--- src/rtl/pe_types.sv ---
// Shared types for the pe_array controller: FSM state encoding and the
// bit layout of the control fields inside the pe_array input word.
package pe_types;

   typedef enum logic [2:0] {
      StIdle,
      StLoad,
      StStream,
      StFlush,
      StDrain,
      StDone
   } pe_state_e;

   localparam int unsigned ArrLoadBit  = 0;
   localparam int unsigned ArrFlushBit = 1;
   localparam int unsigned ArrAddrLsb  = 2;

endpackage

--- src/rtl/pe_ctrl_counter.sv ---
// Clearable up-counter with an equality compare against a run-time limit.
module pe_ctrl_counter #(
   parameter int unsigned Width = 8
) (
   input  logic             clk_i,
   input  logic             rst_ni,
   input  logic             clr_i,
   input  logic             en_i,
   input  logic [Width-1:0] limit_i,
   output logic [Width-1:0] count_o,
   output logic             last_o
);

   logic [Width-1:0] count_d, count_q;

   always_comb begin
      count_d = count_q;
      if (clr_i) begin
         count_d = '0;
      end else if (en_i) begin
         count_d = count_q + 1'b1;
      end
   end

   always_ff @(posedge clk_i or negedge rst_ni) begin
      if (!rst_ni) begin
         count_q <= '0;
      end else begin
         count_q <= count_d;
      end
   end

   assign count_o = count_q;
   assign last_o  = (count_q == limit_i);

endmodule

--- src/rtl/pe_array_ctrl.sv ---
// Job sequencer for the pe_array: loads filters, streams feature vectors,
// flushes the array and waits (bounded) for outstanding results.
module pe_array_ctrl
   import pe_types::*;
#(
   parameter int unsigned RAM_ADDR_WIDTH   = 9,
   parameter int unsigned VEC_CNT_WIDTH    = 16,
   parameter int unsigned NUM_FLUSH_CYCLES = 4,
   parameter int unsigned DRAIN_LATENCY    = 32
) (
   input  logic                      clock,
   input  logic                      resetn,
   input  logic                      cmd_valid,
   output logic                      cmd_ready,
   input  logic [RAM_ADDR_WIDTH-1:0] cmd_num_filters,
   input  logic [VEC_CNT_WIDTH-1:0]  cmd_num_vecs,
   input  logic                      src_valid,
   output logic                      src_ready,
   output logic                      arr_ivalid,
   output logic                      arr_load,
   output logic                      arr_flush,
   output logic [RAM_ADDR_WIDTH-1:0] arr_addr,
   input  logic                      arr_ovalid,
   output logic                      busy,
   output logic                      done,
   output logic                      timeout
);

   localparam int unsigned FlushW = $clog2(NUM_FLUSH_CYCLES + 1);
   localparam int unsigned DrainW = $clog2(DRAIN_LATENCY + 1);
   localparam int unsigned WordW  = RAM_ADDR_WIDTH + ArrAddrLsb;

   pe_state_e                 state_d, state_q;
   logic [RAM_ADDR_WIDTH-1:0] num_filters_d, num_filters_q;
   logic [VEC_CNT_WIDTH-1:0]  num_vecs_d, num_vecs_q;
   logic [VEC_CNT_WIDTH:0]    pending_d, pending_q;
   logic                      timeout_d, timeout_q;
   logic [WordW-1:0]          ctrl_word;
   logic                      cmd_fire, stream_beat, pend_dec;
   logic [RAM_ADDR_WIDTH-1:0] load_cnt;
   logic [VEC_CNT_WIDTH-1:0]  vec_cnt;
   logic [FlushW-1:0]         flush_cnt;
   logic [DrainW-1:0]         drain_cnt;
   logic                      load_last, vec_last, flush_last, drain_last;
   logic                      unused_cnt;

   assign cmd_fire    = (state_q == StIdle) && cmd_valid && resetn;
   assign stream_beat = (state_q == StStream) && src_valid;
   // A result arriving with a new beat cancels it out even when nothing is outstanding.
   assign pend_dec    = arr_ovalid && ((pending_q != '0) || stream_beat);

   always_comb begin
      state_d       = state_q;
      num_filters_d = num_filters_q;
      num_vecs_d    = num_vecs_q;
      timeout_d     = timeout_q;
      cmd_ready     = 1'b0;
      src_ready     = 1'b0;
      arr_ivalid    = 1'b0;
      ctrl_word     = '0;
      busy          = 1'b1;
      done          = 1'b0;
      unique case (state_q)
         StIdle: begin
            busy      = 1'b0;
            cmd_ready = resetn;
            if (cmd_fire) begin
               num_filters_d = cmd_num_filters;
               num_vecs_d    = cmd_num_vecs;
               timeout_d     = 1'b0;
               if (cmd_num_filters != '0) begin
                  state_d = StLoad;
               end else if (cmd_num_vecs != '0) begin
                  state_d = StStream;
               end else begin
                  state_d = StFlush;
               end
            end
         end
         StLoad: begin
            src_ready                                = 1'b1;
            arr_ivalid                               = src_valid;
            ctrl_word[ArrLoadBit]                    = 1'b1;
            ctrl_word[ArrAddrLsb +: RAM_ADDR_WIDTH] = load_cnt;
            if (src_valid && load_last) begin
               state_d = (num_vecs_q != '0) ? StStream : StFlush;
            end
         end
         StStream: begin
            src_ready  = 1'b1;
            arr_ivalid = src_valid;
            if (src_valid && vec_last) begin
               state_d = StFlush;
            end
         end
         StFlush: begin
            arr_ivalid             = 1'b1;
            ctrl_word[ArrFlushBit] = 1'b1;
            if (flush_last) begin
               state_d = StDrain;
            end
         end
         StDrain: begin
            if (pending_q == '0) begin
               state_d = StDone;
            end else if (drain_last) begin
               timeout_d = 1'b1;
               state_d   = StDone;
            end
         end
         StDone: begin
            done    = 1'b1;
            state_d = StIdle;
         end
         default: state_d = StIdle;
      endcase
   end

   always_comb begin
      pending_d = pending_q;
      if (stream_beat && !pend_dec) begin
         pending_d = pending_q + 1'b1;
      end else if (!stream_beat && pend_dec) begin
         pending_d = pending_q - 1'b1;
      end
   end

   always_ff @(posedge clock or negedge resetn) begin
      if (!resetn) begin
         state_q       <= StIdle;
         num_filters_q <= '0;
         num_vecs_q    <= '0;
         pending_q     <= '0;
         timeout_q     <= 1'b0;
      end else begin
         state_q       <= state_d;
         num_filters_q <= num_filters_d;
         num_vecs_q    <= num_vecs_d;
         pending_q     <= pending_d;
         timeout_q     <= timeout_d;
      end
   end

   pe_ctrl_counter #(.Width(RAM_ADDR_WIDTH)) u_load_cnt (
      .clk_i   (clock),
      .rst_ni  (resetn),
      .clr_i   (cmd_fire),
      .en_i    ((state_q == StLoad) && src_valid),
      .limit_i (num_filters_q - 1'b1),
      .count_o (load_cnt),
      .last_o  (load_last)
   );

   pe_ctrl_counter #(.Width(VEC_CNT_WIDTH)) u_vec_cnt (
      .clk_i   (clock),
      .rst_ni  (resetn),
      .clr_i   (cmd_fire),
      .en_i    (stream_beat),
      .limit_i (num_vecs_q - 1'b1),
      .count_o (vec_cnt),
      .last_o  (vec_last)
   );

   pe_ctrl_counter #(.Width(FlushW)) u_flush_cnt (
      .clk_i   (clock),
      .rst_ni  (resetn),
      .clr_i   (cmd_fire),
      .en_i    (state_q == StFlush),
      .limit_i (FlushW'(NUM_FLUSH_CYCLES - 1)),
      .count_o (flush_cnt),
      .last_o  (flush_last)
   );

   pe_ctrl_counter #(.Width(DrainW)) u_drain_cnt (
      .clk_i   (clock),
      .rst_ni  (resetn),
      .clr_i   (cmd_fire),
      .en_i    (state_q == StDrain),
      .limit_i (DrainW'(DRAIN_LATENCY - 1)),
      .count_o (drain_cnt),
      .last_o  (drain_last)
   );

   // Only the compare outputs of these counters are needed.
   assign unused_cnt = ^{vec_cnt, flush_cnt, drain_cnt};

   assign arr_load  = ctrl_word[ArrLoadBit];
   assign arr_flush = ctrl_word[ArrFlushBit];
   assign arr_addr  = ctrl_word[ArrAddrLsb +: RAM_ADDR_WIDTH];
   assign timeout   = timeout_q;

endmodule

--- config.mk ---
export PLATFORM = ihp-sg13g2
export DESIGN_NAME = pe_array_ctrl
export DESIGN_NICKNAME = d
export VERILOG_FILES = /design/src/rtl/pe_types.sv /design/src/rtl/pe_ctrl_counter.sv /design/src/rtl/pe_array_ctrl.sv
export SDC_FILE = /design/constraint.sdc
export NUM_CORES = 1
export LEC_CHECK = 0
export ABC_AREA = 1
export ABC_CLOCK_PERIOD_IN_PS = 2750
export BUFFER_PORTS_ARGS = -buffer_cell sg13g2_buf_2
export CELL_PAD_IN_SITES_DETAIL_PLACEMENT = 0
export CELL_PAD_IN_SITES_GLOBAL_PLACEMENT = 1
export CORE_MARGIN = 30
export CORE_UTILIZATION = 40
export DETAILED_ROUTE_END_ITERATION = 12
export PLACE_DENSITY_LB_ADDON = 0.1
export SYNTH_ARGS = -nofsm -noshare
export SYNTH_HDL_FRONTEND = slang
export SYNTH_SLANG_ARGS = --single-unit
--- constraint.sdc ---
create_clock -name clock -period 2.75 [get_ports clock]
set_clock_uncertainty 0.05 [all_clocks]
set_input_delay 0.275 -clock clock [delete_from_list [all_inputs] [get_ports clock]]
set_output_delay 0.275 -clock clock [all_outputs]
set_load 0.03 [all_outputs]
==> results of run 1 <==
## final cells by class
type,count,area [um^2],share of cell area
Inverter,81,450,0.0459
Clock buffer,17,749,0.0765
Timing Repair Buffer,77,642,0.0655
Sequential cell,80,3920,0.400
Multi-Input combinational cell,405,4040,0.412
## logic make-up after synthesis
| group | after synthesis |
|---|---|
| buffers and inverters | 96 |
| and+or+nand+nor | 260 |
| muxes | 15 |
| AOI/OAI and AO/OA | 74 |
| xor gates and xnor gates | 56 |
| DFF | 80 |
## state kept, by name (all words and copies together) (netlist names)
signal               count
pending_q               17
num_vecs_q              16
u_vec_cnt.count_o       16
num_filters_q            9
u_load_cnt.count_o       9
u_drain_cnt.count_o      6
state_q                  3
u_flush_cnt.count_o      3
timeout                  1
## cell usage after synthesis, types with 12 or more instances
| cell | number | area share |
|---|---|---|
| nor3_1 | 39 | 0.041 |
| nand2_1 | 49 | 0.042 |
| nand2_2 | 16 | 0.020 |
| mux2_1 | 15 | 0.032 |
| nor4_1 | 12 | 0.015 |
| dfrbpq_1 | 80 | 0.46 |
| inv_1 | 76 | 0.048 |
| nor2_2 | 15 | 0.019 |
| nand3_1 | 19 | 0.020 |
| nor2b_1 | 12 | 0.013 |
| xnor2_1 | 50 | 0.085 |
| a21oi_1 | 18 | 0.019 |
| o21ai_1 | 49 | 0.052 |
| nor2_1 | 74 | 0.063 |
| buf_1 | 13 | 0.011 |
## tightest hold or removal path: stages
cell and delay, ns:
buf_2 0.06, nor2_1 0.06, a21oi_1 0.03
## placed cells by master (no fill, tap or decap), types with 5 or more instances in the layout
master	count
nand2_1	49
nor2_2	15
xor2_1	6
nor2_1	74
nand4_1	9
o21ai_1	49
mux2_1	15
buf_1	31
buf_2	46
nor2b_1	12
nor4_1	12
nand2_2	16
a21oi_1	18
inv_1	76
buf_16	16
nor3_1	39
nand2b_1	5
nand3_1	19
dfrbpq_1	80
inv_2	5
xnor2_1	50
## power by group
group	switching, mW	internal, mW
registers	0.228	2.13
clock network	0.383	0.870
logic	0.813	0.635
## through the flow
stage	setup WS (ns)	hold slack [ns]	cell area, um^2	total power, mW	instances
2_1_floorplan	0.840	0.226	8550	3.47	581
3_3_place_gp	0.533	0.245	9050	3.82	643
3_5_place_dp	0.440	0.247	9050	3.83	643
4_1_cts	0.513	0.0872	9800	5.11	660
5_1_grt	0.304	0.0964	9800	5.34	660
6_report	0.534	0.118	9800	5.06	660
## worst paths after layout
path                       depth (start not counted)            startpoint  slack [ns]              endpoint
max in group asynchronous                          5                resetn        1.49         num_vecs_q[7]
setup / recovery                                  19            state_q[0]        0.53         pending_q[16]
hold reg to reg                                    2  u_vec_cnt.count_o[8]        0.25  u_vec_cnt.count_o[8]
setup reg to reg                                  19            state_q[0]        0.53         pending_q[16]
hold / removal                                     3       cmd_num_vecs[7]        0.12         num_vecs_q[7]
min in group asynchronous                          2                resetn        0.36      num_filters_q[7]
## routing by layer
metal   vias to the layer above  wire length, um
Metal4                        0              128
Metal2                     1680             8400
Metal1                     2101                -
Metal5                        -                0
Metal3                       24             7000
==> run_summary.xml, run 1 <==
<?xml version="1.0" encoding="UTF-8"?>
<metrics>
  <group name="cts">
    <metric name="cts-root-to-sink-buffers" unit="">2</metric>
    <metric name="clk_pin_slew_worst_paths" unit="ns">0.03</metric>
    <metric name="hold_buffer_count_at_cts" unit="">0</metric>
    <metric name="cts_num_sinks" unit="">80</metric>
    <metric name="tritoncts.num_buffers" unit="">17</metric>
    <metric name="post_cts_resize_count" unit="">0</metric>
    <metric name="root_driver" unit="">buf_8</metric>
    <metric name="cts.htree.levels" unit="">4</metric>
    <metric name="postCtsSetupBuffers" unit="">0</metric>
    <metric name="tritoncts" unit="">built</metric>
    <metric name="worstSkewPairLatency" unit="ns">0.30</metric>
  </group>
  <group name="timing">
    <metric name="slew-limit-headroom" unit="">0.779</metric>
    <metric name="layout_worst_path_cycle_share" unit="">0.806</metric>
    <metric name="worst_pin_slew" unit="ns">0.555</metric>
    <metric name="timing.final.setup_violations" unit="">0</metric>
    <metric name="max_clk_rate" unit="GHz">0.451</metric>
    <metric name="summed_negative_setup_slack_over_all_endpoints" unit="ns">0</metric>
    <metric name="timing.final.crit_period" unit="ns">2.22</metric>
    <metric name="hold_viol_final" unit="">0</metric>
    <metric name="drv_fanout" unit="">1</metric>
    <metric name="final_max_slew_viol_count" unit="">0</metric>
    <metric name="rsz0062_at_grt" unit="">no</metric>
  </group>
  <group name="setup_path">
    <metric name="timing.critical_path.from_type" unit="">flop</metric>
    <metric name="timing.critical_path.cells" unit="">nor2_2, nand3_1, nor2_2, nor2_2, nor2_2, nand4_1, nand2_2, nand2_2, nand2_2, nand3_1, nand2_2, nand2_2, nand2_2, nand2_2, nand2_2, nand3_1, o21ai_1, nand2_1, xnor2_1</metric>
    <metric name="crit_path_max_fanout" unit="">8</metric>
    <metric name="critical_path.slowest_cell" unit="">nor2_2</metric>
    <metric name="crit_family" unit="">simple AND/OR/NAND/NOR gates</metric>
    <metric name="slowest_delay" unit="ns">0.23</metric>
    <metric name="end_kind" unit="">flop</metric>
    <metric name="cp_num_buf_inv" unit="">0</metric>
    <metric name="cp.required" unit="ns">2.88</metric>
    <metric name="critPathMostFrequentCell" unit="">nand2_2</metric>
    <metric name="worst_ep_arrival_time" unit="ns">2.34</metric>
    <metric name="setup.worst_path.class" unit="">flop to flop</metric>
  </group>
  <group name="pwr">
    <metric name="p_leak" unit="nW">746</metric>
    <metric name="power.density_cell_area" unit="mW/mm^2">516</metric>
    <metric name="power.ir.vdd_worst" unit="V">0.00482</metric>
  </group>
  <group name="synthesis">
    <metric name="synth_cells" unit="">581</metric>
    <metric name="synth-compound-area-share" unit="">0.0808</metric>
    <metric name="synth_simple_gate_area_frac" unit="">0.265</metric>
    <metric name="mappedNetlistArea" unit="mm^2">0.00855</metric>
    <metric name="synth_seq_area_share" unit="">0.458</metric>
    <metric name="avgSynthCellArea" unit="um^2">14.7</metric>
    <metric name="synthXorXnorAreaFrac" unit="">0.0951</metric>
    <metric name="synth_cell_type_count" unit="">26</metric>
    <metric name="syn-num-nets" unit="">611</metric>
    <metric name="largest_family_of_logic_cells_by_synthesized_area" unit="">simple AND/OR/NAND/NOR gates</metric>
    <metric name="synth.ff_latch_count" unit="">80</metric>
    <metric name="yosysWarningCount" unit="">1</metric>
    <metric name="synth-main-ff-cell" unit="">dfrbpq_1</metric>
    <metric name="multiplexer_fraction_of_the_synthesized_cell_area" unit="">0.0318</metric>
  </group>
  <group name="routing">
    <metric name="dr_total_vias" unit="">3805</metric>
    <metric name="detail_route.wl_per_cell" unit="um">23.5</metric>
    <metric name="drc" unit="">0</metric>
    <metric name="ant_nets" unit="">0</metric>
    <metric name="firstDrtPassIters" unit="">4</metric>
    <metric name="post_drt_via_cell_ratio" unit="">5.77</metric>
    <metric name="drt_wl_total" unit="um">15500</metric>
    <metric name="iteration_0_drc_count_of_the_detailed_router" unit="">128</metric>
  </group>
  <group name="global_route">
    <metric name="groute.layer.metal4.usage" unit="">0</metric>
    <metric name="groute.layer.metal2.usage" unit="">0.122</metric>
    <metric name="grt_most_used_layer" unit="">Metal2</metric>
    <metric name="grt_overflow" unit="">0</metric>
    <metric name="grt_first_pass_wirelength" unit="um">24200</metric>
    <metric name="grt_start_max_net_pins" unit="">17</metric>
    <metric name="grt_pass1_vias" unit="">3843</metric>
    <metric name="grt_use_metal3" unit="">0.0827</metric>
    <metric name="antenna_found_initial" unit="">0</metric>
    <metric name="groute.usage.overall" unit="">0.0501</metric>
  </group>
  <group name="final_layout">
    <metric name="n_fill_cell" unit="">1279</metric>
    <metric name="final_core_utilization" unit="">0.468</metric>
    <metric name="final_layout_size_suffix_gt1_frac" unit="">0.156</metric>
    <metric name="diodes_inserted" unit="">0</metric>
    <metric name="synthToLayoutAreaGrowth" unit="%">14.6</metric>
    <metric name="final_net_count" unit="">692</metric>
  </group>
  <group name="die">
    <metric name="die_w" unit="um">206</metric>
    <metric name="starting_density" unit="">0.408</metric>
    <metric name="die_h" unit="um">206</metric>
    <metric name="boundaryPins" unit="">47</metric>
    <metric name="design.die.area" unit="mm^2">0.0425</metric>
    <metric name="tap_cells" unit="">0</metric>
    <metric name="core_region_area" unit="mm^2">0.0210</metric>
    <metric name="num_rows" unit="">38</metric>
  </group>
  <group name="worst_hold_path">
    <metric name="worst_min_delay_path_category" unit="">input pin to flop</metric>
  </group>
  <group name="placement">
    <metric name="gpl.final_weighted_congestion" unit="">0.511</metric>
    <metric name="dpl_hpwl" unit="um">12500</metric>
    <metric name="portBuffers" unit="">46</metric>
  </group>
  <group name="outcome">
    <metric name="run_status" unit="">finished with violations</metric>
    <metric name="failed_checks" unit="">fanout limit</metric>
  </group>
  <group name="run">
    <metric name="max_cap_violations" unit="">0</metric>
  </group>
</metrics>
Note: power is estimated with default switching activity, not from simulation.
==> inputs of run 2 (changes only) <==
--- a/config.mk
+++ b/config.mk
@@ -6,7 +6,7 @@
 export NUM_CORES = 1
 export LEC_CHECK = 0
 export ABC_AREA = 1
-export ABC_CLOCK_PERIOD_IN_PS = 2750
+export ABC_CLOCK_PERIOD_IN_PS = 2300
 export BUFFER_PORTS_ARGS = -buffer_cell sg13g2_buf_2
 export CELL_PAD_IN_SITES_DETAIL_PLACEMENT = 0
 export CELL_PAD_IN_SITES_GLOBAL_PLACEMENT = 1
==> constraint.sdc (replaced) <==
create_clock -name clock -period 2.3 [get_ports clock]
set_clock_uncertainty 0.05 [all_clocks]
set_input_delay 0.23 -clock clock [delete_from_list [all_inputs] [get_ports clock]]
set_output_delay 0.23 -clock clock [all_outputs]
set_load 0.03 [all_outputs]
==> run_summary.xml, run 2 (synthesized netlist as in run 1, its figures left out) <==
<?xml version="1.0" encoding="UTF-8"?>
<metrics>
  <group name="global_route">
    <metric name="grt_start_max_net_pins" unit="">17</metric>
    <metric name="grt_first_pass_wirelength" unit="um">25100</metric>
    <metric name="grt_pass1_vias" unit="">4148</metric>
    <metric name="antenna_found_initial" unit="">0</metric>
    <metric name="groute.usage.overall" unit="">0.0512</metric>
    <metric name="grt_overflow" unit="">0</metric>
  </group>
  <group name="cts">
    <metric name="cts_num_sinks" unit="">80</metric>
    <metric name="worstSkewPairLatency" unit="ns">0.30</metric>
    <metric name="clk_pin_slew_worst_paths" unit="ns">0.03</metric>
    <metric name="tritoncts" unit="">built</metric>
    <metric name="cts-root-to-sink-buffers" unit="">2</metric>
    <metric name="cts.htree.levels" unit="">4</metric>
    <metric name="root_driver" unit="">buf_8</metric>
    <metric name="hold_buffer_count_at_cts" unit="">0</metric>
    <metric name="tritoncts.num_buffers" unit="">17</metric>
  </group>
  <group name="final_layout">
    <metric name="diodes_inserted" unit="">0</metric>
    <metric name="largest_register_ffs" unit="">17</metric>
    <metric name="final_layout_size_suffix_gt1_frac" unit="">0.164</metric>
    <metric name="fin_area" unit="mm^2">0.0101</metric>
    <metric name="final_net_count" unit="">722</metric>
    <metric name="synthToLayoutAreaGrowth" unit="%">17.6</metric>
    <metric name="max_flop_register" unit="">pending_q</metric>
    <metric name="layout_common_cells" unit="">inv_1, dfrbpq_1, nor2_1</metric>
  </group>
  <group name="routing">
    <metric name="firstDrtPassIters" unit="">4</metric>
    <metric name="dr_total_vias" unit="">3906</metric>
    <metric name="iteration_0_drc_count_of_the_detailed_router" unit="">109</metric>
    <metric name="ant_nets" unit="">0</metric>
    <metric name="drt_wl_total" unit="um">15800</metric>
    <metric name="drc" unit="">0</metric>
    <metric name="post_drt_via_cell_ratio" unit="">5.66</metric>
    <metric name="detail_route.wl_per_cell" unit="um">22.8</metric>
  </group>
  <group name="setup_path">
    <metric name="regToRegStartpoint" unit="">num_vecs_q[1]</metric>
    <metric name="worst_ep_arrival_time" unit="ns">2.20</metric>
    <metric name="timing.critical_path.from_type" unit="">flop</metric>
    <metric name="worst-r2r-setup-slack" unit="ns">0.22</metric>
    <metric name="setup.worst_path.class" unit="">flop to flop</metric>
    <metric name="crit_family" unit="">simple AND/OR/NAND/NOR gates</metric>
    <metric name="rr_worst_depth" unit="">20</metric>
    <metric name="crit_path_max_fanout" unit="">5</metric>
    <metric name="slowest_delay" unit="ns">0.19</metric>
    <metric name="critical_path.slowest_cell" unit="">dfrbpq_2</metric>
    <metric name="timing.critical_path.cells" unit="">nor2_2, nand2b_2, nor2_2, nand2b_2, or2_1, nor2_2, nand2_2, nor2_2, nand2b_2, or2_1, nor2_2, nand2b_2, buf_1, xnor2_1, xor2_1, nor2_1, nand3_1, nand2_1, nand2_2, o21ai_1</metric>
    <metric name="regToRegEndpoint" unit="">state_q[2]</metric>
    <metric name="critPathMostFrequentCell" unit="">nor2_2</metric>
    <metric name="cp.required" unit="ns">2.42</metric>
    <metric name="end_kind" unit="">flop</metric>
    <metric name="cp_num_buf_inv" unit="">1</metric>
  </group>
  <group name="timing">
    <metric name="max_clk_rate" unit="GHz">0.480</metric>
    <metric name="fin_hold_ws" unit="ns">0.0745</metric>
    <metric name="layout_worst_path_cycle_share" unit="">0.905</metric>
    <metric name="timing.final.setup_violations" unit="">0</metric>
    <metric name="worst_pin_slew" unit="ns">0.516</metric>
    <metric name="timing.final.crit_period" unit="ns">2.08</metric>
    <metric name="hold_viol_final" unit="">0</metric>
    <metric name="slew-limit-headroom" unit="">0.794</metric>
    <metric name="drv_fanout" unit="">1</metric>
    <metric name="final_max_slew_viol_count" unit="">0</metric>
  </group>
  <group name="pwr">
    <metric name="intPower" unit="mW">4.40</metric>
    <metric name="total_power" unit="mW">6.09</metric>
    <metric name="p_leak" unit="nW">732</metric>
    <metric name="power.ir.vdd_worst" unit="V">0.00612</metric>
    <metric name="power.share.clock" unit="">0.244</metric>
    <metric name="power.density_cell_area" unit="mW/mm^2">606</metric>
    <metric name="comb_power_share" unit="">0.293</metric>
    <metric name="switching_share" unit="">0.278</metric>
    <metric name="total_switching_power" unit="mW">1.69</metric>
    <metric name="sequential_share_of_power" unit="">0.464</metric>
  </group>
  <group name="worst_hold_path">
    <metric name="hold_path_startpoint" unit="">cmd_num_filters[6]</metric>
    <metric name="worstHoldPathCells" unit="">3</metric>
    <metric name="worst_min_delay_path_category" unit="">input pin to flop</metric>
    <metric name="hold_end" unit="">num_filters_q[6]</metric>
  </group>
  <group name="die">
    <metric name="boundaryPins" unit="">47</metric>
    <metric name="design.die.area" unit="mm^2">0.0425</metric>
    <metric name="core_region_area" unit="mm^2">0.0210</metric>
    <metric name="starting_density" unit="">0.408</metric>
    <metric name="die_w" unit="um">206</metric>
    <metric name="tap_cells" unit="">0</metric>
    <metric name="num_rows" unit="">38</metric>
    <metric name="die_h" unit="um">206</metric>
  </group>
  <group name="placement">
    <metric name="dpl_hpwl" unit="um">12400</metric>
    <metric name="place_area" unit="mm^2">0.00919</metric>
    <metric name="gpl.final_weighted_congestion" unit="">0.505</metric>
    <metric name="portBuffers" unit="">46</metric>
  </group>
  <group name="run">
    <metric name="max_cap_violations" unit="">0</metric>
  </group>
  <group name="outcome">
    <metric name="run_status" unit="">finished with violations</metric>
    <metric name="failed_checks" unit="">fanout limit</metric>
  </group>
</metrics>
-- run 2: stage by stage --
step / TNS (ns) / instances / setup slack, ns / util
floorplan: 0 / 581 / 0.390 / -
global placement: 0 / 660 / 0.140 / 0.439
detailed placement: 0 / 660 / 0.127 / 0.439
CTS: 0 / 677 / 0.101 / 0.474
global route: -0.00291 / 690 / -0.00274 / 0.480
finish: 0 / 690 / 0.218 / 0.480
-- run 2: routing by layer --
layer | GRT usage | wire, um | vias up
Metal3 | 0.0869 | 7210 | 32
Metal5 | 0 | 0 | -
Metal2 | 0.121 | 8330 | 1715
Metal1 | - | - | 2159
Metal4 | 0 | 209 | 0
-- run 2: worst max-delay path by stage --
stage                       start         end  slack (ns)  depth (start not counted)
global placement    num_vecs_q[1]  state_q[0]        0.14                         20
global route        num_vecs_q[0]  state_q[1]      -0.003                         19
floorplan           num_vecs_q[1]  state_q[0]        0.39                         20
detailed placement  num_vecs_q[1]  state_q[2]        0.13                         20
CTS                 num_vecs_q[1]  state_q[2]        0.10                         20
finish              num_vecs_q[1]  state_q[2]        0.22                         20
-- run 2: worst min-delay path, cell delays in order --
cell,delay (ns)
buf_2,0.06
inv_1,0.04
o21ai_1,0.06
-- run 2: area by class of cell --
| cell class | instances | area [um^2] |
|---|---|---|
| inverter | 81 | 450 |
| clock buffer | 17 | 749 |
| fill | 1271 | 10900 |
| multi-input combinational | 405 | 4050 |
| sequential | 80 | 3930 |
| timing repair buffer | 107 | 880 |
-- run 2: power groups by stage --
stage | Combinational, mW | Clock, mW | Sequential, mW
5_1_grt | 2.00 | 1.57 | 2.88
6_report | 1.78 | 1.49 | 2.83
3_5_place_dp | 1.78 | 0 | 2.84
4_1_cts | 1.79 | 1.52 | 2.82
3_3_place_gp | 1.78 | 0 | 2.83
2_1_floorplan | 1.39 | 0 | 2.76
-- run 2: what timing repair did --
| action | in CTS | in global routing |
|---|---|---|
| setup endpoints to repair | 0 | 5 |
| endpoints found under the hold margin | 0 | 0 |
| setup buffers | 0 | 13 |
| gates resized for setup | 0 | 8 |
